$ cat config.mk
export PLATFORM = asap7
export DESIGN_NAME = width2pulse_gen
export DESIGN_NICKNAME = d
export VERILOG_FILES = /design/src/rtl/ad9910_pkg.sv /design/src/rtl/pg_down_counter.sv /design/src/rtl/width2pulse_gen.sv
export SDC_FILE = /design/constraint.sdc
export NUM_CORES = 1
export LEC_CHECK = 0
export BUFFER_PORTS_ARGS = -buffer_cell BUFx2_ASAP7_75t_R
export CORE_UTILIZATION = 53
export CORNER = TC
export CTS_CLUSTER_DIAMETER = 15
export CTS_CLUSTER_SIZE = 28
export DETAILED_ROUTE_END_ITERATION = 12
export GPL_ROUTABILITY_DRIVEN = 0
export PLACE_DENSITY = 0.79
export SLEW_MARGIN = 10
export SYNTH_ARGS = -nofsm -noshare
export SYNTH_HDL_FRONTEND = slang
export SYNTH_SLANG_ARGS = --single-unit
export TNS_END_PERCENT = 30
$ cat constraint.sdc
# times in ps, capacitances in fF
create_clock -name sys_clk -period 415 [get_ports sys_clk]
set_input_delay 83 -clock sys_clk [delete_from_list [all_inputs] [get_ports sys_clk]]
set_output_delay 83 -clock sys_clk [all_outputs]
set_load 3 [all_outputs]
$ cat src/rtl/ad9910_pkg.sv
// ad9910_pkg: shared state encoding and default field width for the AD9910 timing blocks
package ad9910_pkg;
  localparam int WIDTH_DEF = 16;
  typedef enum logic [1:0] {ST_IDLE, ST_DELAY, ST_HIGH, ST_GAP} state_e;
endpackage

$ cat src/rtl/pg_down_counter.sv
// pg_down_counter: loadable down-counter that saturates at zero and flags terminal count
module pg_down_counter
  import ad9910_pkg::*;
#(
  parameter int WIDTH = WIDTH_DEF
) (
  input  logic             clk_i,
  input  logic             rst_i,
  input  logic             load_i,
  input  logic             en_i,
  input  logic [WIDTH-1:0] val_i,
  output logic             tc_o
);
  logic [WIDTH-1:0] cnt_q;
  // load wins over decrement; holding at zero keeps tc stable while idle
  always_ff @(posedge clk_i or posedge rst_i)
    if (rst_i) cnt_q <= '0;
    else if (load_i) cnt_q <= val_i;
    else if (en_i && cnt_q != '0) cnt_q <= cnt_q - 1'b1;
  assign tc_o = cnt_q == '0;
endmodule

$ cat src/rtl/width2pulse_gen.sv
// width2pulse_gen: delayed, repeated pulse train generator driven by programmed widths
module width2pulse_gen
  import ad9910_pkg::*;
#(
  parameter int WIDTH = WIDTH_DEF
) (
  input  logic             sys_clk,
  input  logic             sys_rst,
  input  logic             start,
  input  logic             abort,
  input  logic [WIDTH-1:0] delay_in,
  input  logic [WIDTH-1:0] width_in,
  input  logic [WIDTH-1:0] gap_in,
  input  logic [WIDTH-1:0] repeat_in,
  output logic             pulse_out,
  output logic             busy,
  output logic             done,
  output logic [WIDTH-1:0] pulse_idx
);
  state_e           state_q;
  logic [WIDTH-1:0] width_q, gap_q, idx_q;
  logic             done_q;
  logic             acc, ph_tc, rep_tc, ph_load_d, rep_en_d;
  logic [WIDTH-1:0] ph_val_d, rep_val_d;
  // phase counter reloads at every phase boundary; repeat counter steps once per finished pulse
  always_comb begin
    acc       = state_q == ST_IDLE && start && !abort && width_in != '0;
    ph_load_d = acc || (!abort && ph_tc && state_q != ST_IDLE && !(state_q == ST_HIGH && rep_tc));
    ph_val_d  = acc ? (delay_in == '0 ? width_in : delay_in) - 1'b1
                    : (state_q == ST_HIGH && gap_q != '0 ? gap_q : width_q) - 1'b1;
    rep_val_d = repeat_in == '0 ? '0 : repeat_in - 1'b1;
    rep_en_d  = !abort && state_q == ST_HIGH && ph_tc;
  end
  pg_down_counter #(.WIDTH(WIDTH)) u_phase (
    .clk_i (sys_clk),
    .rst_i (sys_rst),
    .load_i(ph_load_d),
    .en_i  (1'b1),
    .val_i (ph_val_d),
    .tc_o  (ph_tc)
  );
  pg_down_counter #(.WIDTH(WIDTH)) u_repeat (
    .clk_i (sys_clk),
    .rst_i (sys_rst),
    .load_i(acc),
    .en_i  (rep_en_d),
    .val_i (rep_val_d),
    .tc_o  (rep_tc)
  );
  // sequence FSM: latches configuration on start, abort always returns to idle without done
  always_ff @(posedge sys_clk or posedge sys_rst)
    if (sys_rst) begin
      state_q <= ST_IDLE;
      width_q <= '0;
      gap_q   <= '0;
      idx_q   <= '0;
      done_q  <= 1'b0;
    end else begin
      done_q <= 1'b0;
      if (abort) state_q <= ST_IDLE;
      else case (state_q)
        ST_IDLE: if (start) begin
          width_q <= width_in;
          gap_q   <= gap_in;
          idx_q   <= '0;
          if (width_in == '0) done_q <= 1'b1;
          else state_q <= delay_in == '0 ? ST_HIGH : ST_DELAY;
        end
        ST_DELAY: if (ph_tc) state_q <= ST_HIGH;
        ST_HIGH: if (ph_tc) begin
          if (rep_tc) begin
            state_q <= ST_IDLE;
            done_q  <= 1'b1;
          end else if (gap_q != '0) state_q <= ST_GAP;
          else idx_q <= idx_q + 1'b1;
        end
        ST_GAP: if (ph_tc) begin
          state_q <= ST_HIGH;
          idx_q   <= idx_q + 1'b1;
        end
        default: state_q <= ST_IDLE;
      endcase
    end
  assign pulse_out = state_q == ST_HIGH;
  assign busy      = state_q != ST_IDLE;
  assign done      = done_q;
  assign pulse_idx = idx_q;
endmodule

# [Yosys cells after proc, flatten, opt, wreduce, memory -nomap -nowiden]
# Index checks and enable logic that the tools add are counted.
[op_classes] add_sub_neg=6 n_eq_ne=13 n_mux=29 bitwise_logic=1 reduce_logical=32
[op_table] operator="16-bit two-way mux" n=13
[op_table] operator="16-bit zero test" n=5
[op_table] operator="16-bit by 1-bit subtractor with 16-bit output, second input constant" n=5
[op_table] operator="16-bit nonzero test" n=4
[op_table] operator="16-bit case mux with 3 select lines" n=1
[op_table] operator="16-bit by 1-bit adder with 16-bit output, second input constant" n=1
[op_table] operator="2-bit two-way mux" n=8
[op_table] operator="1-bit logical AND" n=11
[op_table] operator="2-bit != test, second input constant" n=4
[op_table] operator="7-bit AND reduction" n=1
[op_table] operator="3-bit != test, second input constant" n=2
[op_table] operator="2-bit case mux with 3 select lines" n=1
[op_table] operator="2-bit nonzero test" n=3
[op_table] operator="1-bit two-way mux" n=5
[op_table] operator="5-bit AND reduction" n=1
[op_table] operator="2-bit equality test, second input constant" n=2
[op_table] operator="4-bit by 2-bit != test with 1-bit output, second input constant" n=1
[op_table] operator="3-bit by 1-bit != test with 1-bit output, second input constant" n=1
[op_table] operator="3-bit by 2-bit != test with 1-bit output, second input constant" n=1
[op_table] operator="3-bit AND reduction" n=1
[op_table] operator="3-bit nonzero test" n=1
[op_table] operator="2-bit by 1-bit equality test with 1-bit output, second input constant" n=1
[op_table] operator="1-bit zero test" n=2
[op_table] operator="2-bit zero test" n=1
[op_table] operator="5 further kinds" n=5
[totals] regBits=83

# [Longest topological paths before layout]
# Gate-level depths: netlist (run 1).
[logic_depth] word_depth=6 mapped_depth=11

# [By module]
# Synthesis (run 1) repeated with hierarchy kept, for this count alone.
[unflattened] hier_cells=694 hier_area_um2=92.393
[modules_own_cells] module="width2pulse_gen" n_inst=1 cells_per_inst=410 area_per_inst_um2=54.456 seq_area_each_um2=19.333
[modules_own_cells] module="pg_down_counter" n_inst=2 cells_per_inst=142 area_per_inst_um2=18.969 seq_area_each_um2=6.065

# [Worst setup path after synthesis (run 1)]
# OpenSTA, ideal clock, no wires.
[synth_timing] path_kind="input -> register" from="input port repeat_in[4]" to="register u_repeat.cnt_q[8]" setup_ps=8.4 arrival_time_ps=417.3 required_ps=406.6 setup_slack_ps=-10.8 stages=8 path_buffers=0 path_cell_list="OR5x1 -> OR3x1 -> OR3x1 -> OR2x2 -> OR5x1 -> OR3x1 -> AND2x4 -> AO22x2"
[synth_via] elab_chain_len=3 elab_cells_between_ends=4 classes_between="1 x add/sub; 2 x mux; 1 x reduce/logical"
[synth_lines] element="from (decl)" line="width2pulse_gen.sv:14" source="input logic [WIDTH-1:0] repeat_in,"
[synth_lines] element="16-bit by 1-bit subtractor with 16-bit output or 16-bit zero test (tied branches)" line="width2pulse_gen.sv:31" source="rep_val_d = repeat_in == '0 ? '0 : repeat_in - 1'b1;"
[synth_lines] element="16-bit two-way mux *" line="width2pulse_gen.sv:31"
[synth_lines] element="16-bit two-way mux *" line="pg_down_counter.sv:18" source="else if (load_i) cnt_q <= val_i;"
[synth_lines] element="to (signal assigned)" line="pg_down_counter.sv:18"
[synth_lines] element="to (signal assigned)" line="pg_down_counter.sv:19" source="else if (en_i && cnt_q != '0) cnt_q <= cnt_q - 1'b1;"
[synth_lines] element="to (decl)" line="pg_down_counter.sv:14" source="logic [WIDTH-1:0] cnt_q;"
# Mark *: on every way between the ends. The rest lies on a longest branch, timed or not.
# A chain may end at the register's enable or synchronous reset.

# [Worst setup path after layout (run 1)]
[layout_timing] from="register gap_q[0]" to="register idx_q[12], in the netlist pulse_idx[12]"
[layout_via] elab_chain_len=3
[layout_lines] element="from (decl)" line="width2pulse_gen.sv:21" source="logic [WIDTH-1:0] width_q, gap_q, idx_q;"
[layout_lines] element="from (signal assigned)" line="width2pulse_gen.sv:64" source="gap_q <= gap_in;"
[layout_lines] element="16-bit nonzero test" line="width2pulse_gen.sv:74" source="end else if (gap_q != '0) state_q <= ST_GAP;"
[layout_lines] element="2-bit != test (no source line)"
[layout_lines] element="7-bit AND reduction (no source line)"
[layout_lines] element="to (signal assigned)" line="width2pulse_gen.sv:75" source="else idx_q <= idx_q + 1'b1;"
[layout_lines] element="to (signal assigned)" line="width2pulse_gen.sv:79" source="idx_q <= idx_q + 1'b1;"
[layout_lines] element="to (decl)" line="width2pulse_gen.sv:21"
# Every way passes these cells.

==> impl_metrics.env, run 1 <==
export IMPL_netlist_cell_type_count=36
export IMPL_gr_usage_all_layers_pct=11.25
export IMPL_grt_util_m2_pct=24.54
export IMPL_period_needed_ps=415.0
export IMPL_htree_levels=3
export IMPL_ys_ff_latch=83
export IMPL_max_cap_violations=0
export IMPL_grt_max_degree=84
export IMPL_syn_cell_area_um2=83.16
export IMPL_grt_busiest_layer="M2"
export IMPL_ys_seq_area_share_pct=37.83
export IMPL_start_util_pct=53.68
export IMPL_r2r_end="pulse_idx[12]$_DFFE_PP0P_"
export IMPL_hold_violations=0
export IMPL_viasPerCell=7.332
export IMPL_drt_pass1_iterations=4
export IMPL_die_w_um=14.53
export IMPL_totalWireLength_um=1920
export IMPL_ant_nets=0
export IMPL_hold_path_cell_count=2
export IMPL_grt_first_pass_wirelength_um=3059
export IMPL_wire_per_inst_um=2.071
export IMPL_min_period_over_period_pct=99.99
export IMPL_wl_m3_um=976
export IMPL_grt_overflow=0
export IMPL_fin_total_pwr_mw=0.8326
export IMPL_cts_root_buf="BUFx4"
export IMPL_tightest_slew_ps=206.2
export IMPL_grt_pass1_vias=6474
export IMPL_cts_clk_slew_worst_paths_ps=28
export IMPL_finalSetupTns_ps=0
export IMPL_dpl_worst_slack_ps=-43.74
export IMPL_clockBufferDepth=2
export IMPL_dp_hpwl_um=1548
export IMPL_vias=6797
export IMPL_crit_type="register to register"
export IMPL_syn_inst=588
export IMPL_grt_setup_unrepaired="yes"
export IMPL_layout_setup_ws_ps=0.03220
export IMPL_cp_max_fo=18
export IMPL_die_h_um=14.53
export IMPL_core_region_area_um2=154.9
export IMPL_wl_m2_um=627
export IMPL_fin_util_pct=67.13
export IMPL_cts_setup_buffers=0
export IMPL_end_kind="register"
export IMPL_placed_cells=912
export IMPL_num_fill_cells=782
export IMPL_postCtsHoldBufs=0
export IMPL_final_layout_size_suffix_gt1_share_pct=43.59
export IMPL_syn_area_per_cell_um2=0.1414
export IMPL_min_delay_start="gap_in[11]"
export IMPL_die_area_um2=211.0
export IMPL_ir_drop_uv=2082
export IMPL_diodes=0
export IMPL_postLayoutCellArea_um2=104.0
export IMPL_arrival_ps=466
export IMPL_grtUsagem3_pct=23.37
export IMPL_final_cells=927
export IMPL_start_kind="register"
export IMPL_syn_to_final_growth_pct=25.05
export IMPL_num_rows=46
export IMPL_hold_slack_ps=33.99
export IMPL_worstRegToRegCells=9
export IMPL_reg2reg_from="gap_q[0]$_DFFE_PP0P_"
export IMPL_clock_fmax_mhz=2410
export IMPL_required_ps=466
export IMPL_io_buffer_count=86
export IMPL_r2r_slack_ps=0.03
export IMPL_powerDensity_mw_per_mm2=8006
export IMPL_cts_buffers=9
export IMPL_num_io_pins=87
export IMPL_p_leak_nw=79.21
export IMPL_cts_sinks=83
export IMPL_dr_wl_m4_um=247
export IMPL_min_path_type="primary input to register"
export IMPL_grt_util_m4_pct=3.887
export IMPL_finClkSkew_ps=5.427
export IMPL_cts_resized=0
export IMPL_holdPathEnd="gap_q[11]$_DFFE_PP0P_"
export IMPL_mostFrequentLayoutCells="BUFx2, BUFx3, DFFASRHQNx1, TIEHIx1, OA21x2"
export IMPL_maxSlewViolCount=0
export IMPL_setup_viol=0
export IMPL_place_area_um2=102.4
export IMPL_fin_nets=899
export IMPL_outcome="completed"
export IMPL_cts_tree="done"
export IMPL_clk_latency_ps=68
export IMPL_yosys_warnings=1
export IMPL_drt_iter0_markers=218
export IMPL_drcViolationCount=0
export IMPL_slew_headroom_pct=35.55
==> cell type report <==
cell class,count,area (um2),share of cell area [%]
clock buffers,10,1.123,1.079
clock inverters,5,0.4520,0.4346
inverters,43,1.895,1.823
multi-input cells,429,47.50,45.68
flip-flops and latches,83,31.46,30.25
well taps,92,2.683,2.580
tie cells,83,3.630,3.491
repair buffers,182,15.25,14.66
==> layer usage <==
metal / up-vias / part of all wire [%]
M5: 0 / 3.6
M1: 2541 / -
M2: 3666 / 33
M4: 77 / 13
M6: 0 / 0
M7: - / 0
M3: 513 / 51
==> worst max-delay path, cell delays in order (launching register included) <==
cell	delay (ps)
DFFASRHQNx1	66
AND4x1	33
AND4x1	33
BUFx6f	27
NOR2x1	34
OR4x1	57
OR4x1	51
OR3x1	42
XNOR2x2	33
AND2x2	19
==> power by group <==
| part | internal [mW] | switching (mW) |
|---|---|---|
| clock | 0.0555 | 0.0863 |
| sequential | 0.276 | 0.0402 |
| combinational | 0.207 | 0.167 |
==> cell usage after synthesis, drive strengths merged <==
master,instances,area [um2]
DFFASRHQN,83,31.46
OA21,53,5.409
NAND2,46,4.024
INV,43,1.881
AND3,32,2.799
BUF,32,2.362
OR3,31,2.712
XNOR2,28,4.491
AO21,25,2.187
AND2,24,2.158
AND4,19,1.939
OAI21,19,2.216
OR2,19,1.662
OA211,17,1.983
OR4,17,1.735
AOI21,12,1.400
NOR2,12,1.050
AOI211,11,1.925
NOR3,10,1.604
AO22,9,1.283
AND5,8,0.9331
AO221,7,1.021
AO32,6,0.6998
OR5,6,0.6998
AO211,4,0.9331
OA31,3,0.6561
OA33,3,0.4374
AO31,2,0.4666
NAND3,2,0.3208
XOR2,2,0.3208
AO33,1,0.1458
AOI221,1,0.2041
TIEHI,1,0.04374
==> worst max path at each step <==
| stage | startpoint | slack (ps) | end | depth (start not counted) |
|---|---|---|---|---|
| 6_report | gap_q[0]$_DFFE_PP0P_ | 0.03 | pulse_idx[12]$_DFFE_PP0P_ | 9 |
| 5_1_grt | gap_q[0]$_DFFE_PP0P_ | -7 | pulse_idx[12]$_DFFE_PP0P_ | 9 |
| 4_1_cts | gap_q[0]$_DFFE_PP0P_ | 7 | u_phase.cnt_q[15]$_DFFE_PP0P_ | 10 |
| 3_5_place_dp | width_in[10] | -44 | u_phase.cnt_q[14]$_DFFE_PP0P_ | 11 |
| 3_3_place_gp | width_in[10] | -34 | u_phase.cnt_q[15]$_DFFE_PP0P_ | 10 |
| 2_1_floorplan | width_in[15] | -2 | u_phase.cnt_q[11]$_DFFE_PP0P_ | 9 |
==> registers in the layout (all words and copies together), names as in the netlist <==
signal and flops:
pulse_idx 16, u_repeat.cnt_q 16, u_phase.cnt_q 16, gap_q 16, state_q 2, width_q 16, done 1
==> kinds of logic (layout without fill, tap and decap cells) <==
group / Yosys count / in the layout / share of synthesized area, %
AND/OR/NAND/NOR: 226 / 226 / 26.02
flip-flops: 83 / 83 / 37.83
XOR/XNOR: 30 / 30 / 5.785
buffers and inverters: 75 / 240 / 5.102
other: 1 / 83 / 0.05259
AO/OA/AOI/OAI: 173 / 173 / 25.21
(Power assumes the default switching activity.)
==> run 2: changes to the inputs <==
--- a/config.mk
+++ b/config.mk
@@ -5,14 +5,16 @@
 export SDC_FILE = /design/constraint.sdc
 export NUM_CORES = 1
 export LEC_CHECK = 0
+export ABC_AREA = 1
 export BUFFER_PORTS_ARGS = -buffer_cell BUFx2_ASAP7_75t_R
-export CORE_UTILIZATION = 53
+export CORE_UTILIZATION = 54
 export CORNER = TC
 export CTS_CLUSTER_DIAMETER = 15
 export CTS_CLUSTER_SIZE = 28
 export DETAILED_ROUTE_END_ITERATION = 12
 export GPL_ROUTABILITY_DRIVEN = 0
 export PLACE_DENSITY = 0.79
+export REMOVE_ABC_BUFFERS = 1
 export SLEW_MARGIN = 10
 export SYNTH_ARGS = -nofsm -noshare
 export SYNTH_HDL_FRONTEND = slang
==> run 2 against run 1 <==
Sequential power grew 12%. Fmax increased by 1.0%. Clock-buffer cell count stayed put. Routed wire length increased by 14%. Hold slack got worse by 1.6 ps. Synthesized area is 24% higher. Utilization increased by 0.33 points. Global-route usage decreased by 0.51 points. Clock power up 11%. Register-to-register slack better by 4 ps. First-iteration DRC count is 35% lower. Final area grew 21%. Critical path type unchanged. Critical endpoint is now u_phase.cnt_q[10]$_DFFE_PP0P_. Largest cell class unchanged.
==> impl_metrics.env, run 2 <==
export IMPL_netlist_cell_type_count=39
export IMPL_vias=7877
export IMPL_fin_nets=1158
export IMPL_finClkSkew_ps=4.883
export IMPL_clk_latency_ps=67
export IMPL_viasPerCell=6.592
export IMPL_ys_flop_type="DFFASRHQNx1"
export IMPL_tightest_slew_ps=172.7
export IMPL_finalSetupTns_ps=0
export IMPL_min_delay_start="gap_in[15]"
export IMPL_period_needed_ps=410.7
export IMPL_setup_viol=0
export IMPL_syn_to_final_growth_pct=21.60
export IMPL_maxSlewViolCount=0
export IMPL_cts_tree="done"
export IMPL_p_int_mw=0.6414
export IMPL_cp_slowest_cell="DFFASRHQNx1"
export IMPL_final_cells=1195
export IMPL_placed_cells=1150
export IMPL_seq_power_share_pct=30.0
export IMPL_cp_common_cell="NAND2x2"
export IMPL_synth_most_common_cell="NAND2x1"
export IMPL_reg2reg_from="u_repeat.cnt_q[13]$_DFFE_PP0P_"
export IMPL_cp_max_fo=5
export IMPL_drt_pass1_iterations=4
export IMPL_ys_ff_latch=83
export IMPL_final_common_cell="NAND2x1"
export IMPL_final_layout_size_suffix_gt1_share_pct=29.32
export IMPL_syn_area_per_cell_um2=0.1239
export IMPL_grt_overflow=0
export IMPL_cts_clk_slew_worst_paths_ps=30
export IMPL_drcViolationCount=0
export IMPL_syn_inst=832
export IMPL_clockBufferDepth=2
export IMPL_ir_drop_uv=3432
export IMPL_grt_pass1_vias=7198
export IMPL_io_buffer_count=86
export IMPL_wire_per_inst_um=1.832
export IMPL_start_kind="register"
export IMPL_outcome="completed"
export IMPL_crit_start="u_repeat.cnt_q[13]$_DFFE_PP0P_"
export IMPL_dp_hpwl_um=1679
export IMPL_cp_cell_sequence="NAND2x2 > NOR2x1 > NAND2x1 > NOR2x2 > NAND3x1 > AOI21x1 > BUFx10 > NAND2x2 > OAI21x1 > NAND2x2 > NOR2x2 > NAND2x2 > OAI21x1 > AOI21x1"
export IMPL_core_region_area_um2=185.9
export IMPL_synth_common_cells="NAND2x1, INVx1, NOR2x1"
export IMPL_mostFrequentLayoutCells="NAND2x1, INVx1, BUFx3"
export IMPL_powerDensity_mw_per_mm2=9410
export IMPL_comb_power_share_pct=56.6
export IMPL_syn_cell_area_um2=103.1
export IMPL_end_kind="register"
export IMPL_max_cap_violations=0
export IMPL_num_rows=50
export IMPL_fin_util_pct=67.46
export IMPL_grt_setup_unrepaired="yes"
export IMPL_cts_root_buf="BUFx4"
export IMPL_crit_type="register to register"
export IMPL_postCtsHoldBufs=0
export IMPL_min_path_type="primary input to register"
export IMPL_cts_buffers=9
export IMPL_yosys_warnings=1
export IMPL_grt_first_pass_wirelength_um=3458
export IMPL_postSynth_asyncResetShare_pct=100.0
export IMPL_die_area_um2=250.2
export IMPL_die_w_um=15.82
export IMPL_diodes=0
export IMPL_drt_iter0_markers=141
export IMPL_slew_headroom_pct=46.02
export IMPL_p_sw_mw=0.5385
export IMPL_ys_seq_area_share_pct=30.51
export IMPL_grt_max_degree=39
export IMPL_cts_sinks=83
export IMPL_min_period_over_period_pct=98.97
export IMPL_required_ps=464
export IMPL_switching_share_pct=45.63
export IMPL_power_clock_fraction_pct=13.4
export IMPL_die_h_um=15.82
export IMPL_hold_violations=0
export IMPL_start_util_pct=55.47
export IMPL_p_leak_nw=93.53
export IMPL_slowest_delay_ps=78
export IMPL_synthTopCellsByArea="DFFASRHQNx1, NAND2x1, NOR2x1"
export IMPL_yosysTopAreaCellShare_pct=30.51
export IMPL_yosysTopAreaCell="DFFASRHQNx1"
export IMPL_htree_levels=3
export IMPL_num_io_pins=87
export IMPL_arrival_ps=460
export IMPL_clock_fmax_mhz=2435
export IMPL_gr_usage_all_layers_pct=10.74
export IMPL_totalWireLength_um=2189
export IMPL_ant_nets=0
==> run 2: changes by cell type in the layout (fill, tap and decap cells not counted), sizes merged, moves of 26 or more <==
cell,delta
OA21,-43
NAND2,+119
AOI21,+40
OR3,-26
AO21,+35
INV,+70
XNOR2,-27
NOR2,+91
OAI21,+46
==> run 2: cell type report <==
| type | instances | area (um2) |
|---|---|---|
| timing repair buffer | 198 | 16.87 |
| clock buffer | 10 | 1.123 |
| inverter | 115 | 5.278 |
| clock inverter | 6 | 1.268 |
| fill | 1032 | 60.49 |
| multi-input combinational | 600 | 62.85 |
| sequential | 83 | 31.46 |
| tie | 83 | 3.630 |
| tap | 100 | 2.916 |
==> run 2: worst paths after layout <==
path | end | slack [ps] | cells past startpoint
setup / recovery | u_phase.cnt_q[10]$_DFFE_PP0P_ | 4 | 14
hold / removal | gap_q[15]$_DFFE_PP0P_ | 32 | 2
setup reg to reg | u_phase.cnt_q[10]$_DFFE_PP0P_ | 4 | 14
hold reg to reg | pulse_idx[3]$_DFFE_PP0P_ | 64 | 1
max in group asynchronous | u_phase.cnt_q[4]$_DFFE_PP0P_ | 255 | 3
min in group asynchronous | pulse_idx[0]$_DFFE_PP0P_ | 47 | 2
==> run 2: stage by stage <==
| stage | power (mW) | area [um2] | hold slack (ps) | worst slack (ps) |
|---|---|---|---|---|
| 2_1_floorplan | 0.8690 | 103.1 | 59.51 | -536.0 |
| 3_3_place_gp | 0.9837 | 120.2 | 63.80 | -4.779 |
| 3_5_place_dp | 0.9889 | 120.2 | 65.14 | -15.20 |
| 4_1_cts | 1.148 | 122.7 | 30.48 | 0.8492 |
| 5_1_grt | 1.222 | 125.4 | 28.66 | -8.220 |
| 6_report | 1.180 | 125.4 | 32.40 | 4.281 |
==> run 2: what timing repair did <==
item | in CTS | in global routing
pin swaps | 0 | 16
cloned | 0 | 2
gates resized for setup | 1 | 6
setup endpoints to repair | 6 | 12
setup buffers | 1 | 26
endpoints found under the hold margin | 0 | 0
==> run 2: power groups by stage <==
stage | logic [mW] | clock network [mW] | registers, mW
4_1_cts | 0.631 | 0.159 | 0.358
5_1_grt | 0.697 | 0.167 | 0.358
3_5_place_dp | 0.625 | 0 | 0.364
3_3_place_gp | 0.620 | 0 | 0.364
2_1_floorplan | 0.509 | 0 | 0.360
6_report | 0.667 | 0.158 | 0.355
==> run 2: layer usage <==
layer	GRT usage, %	wire length, um	vias to the layer above
M1	-	-	3095
M2	26.39	818	4238
M3	21.57	1079	486
M4	1.940	236	58
M5	2.429	55	0
M6	0	0	0
M7	0	0	-
==> run 2: cell families after synthesis <==
family	synth area share [%]
other cells	0.04241
compound gates	21.60
xor+xnor	2.177
buf+inv	8.610
simple gates	37.06
flops	30.51
==> run 2: critical path, delay by kind of cell, from the launching register on <==
| kind | cells | cell delay, ps |
|---|---|---|
| AO/OA/AOI/OAI | 4 | 82 |
| buffers and inverters | 1 | 35 |
| flip-flops | 1 | 78 |
| AND/OR/NAND/NOR | 9 | 192 |
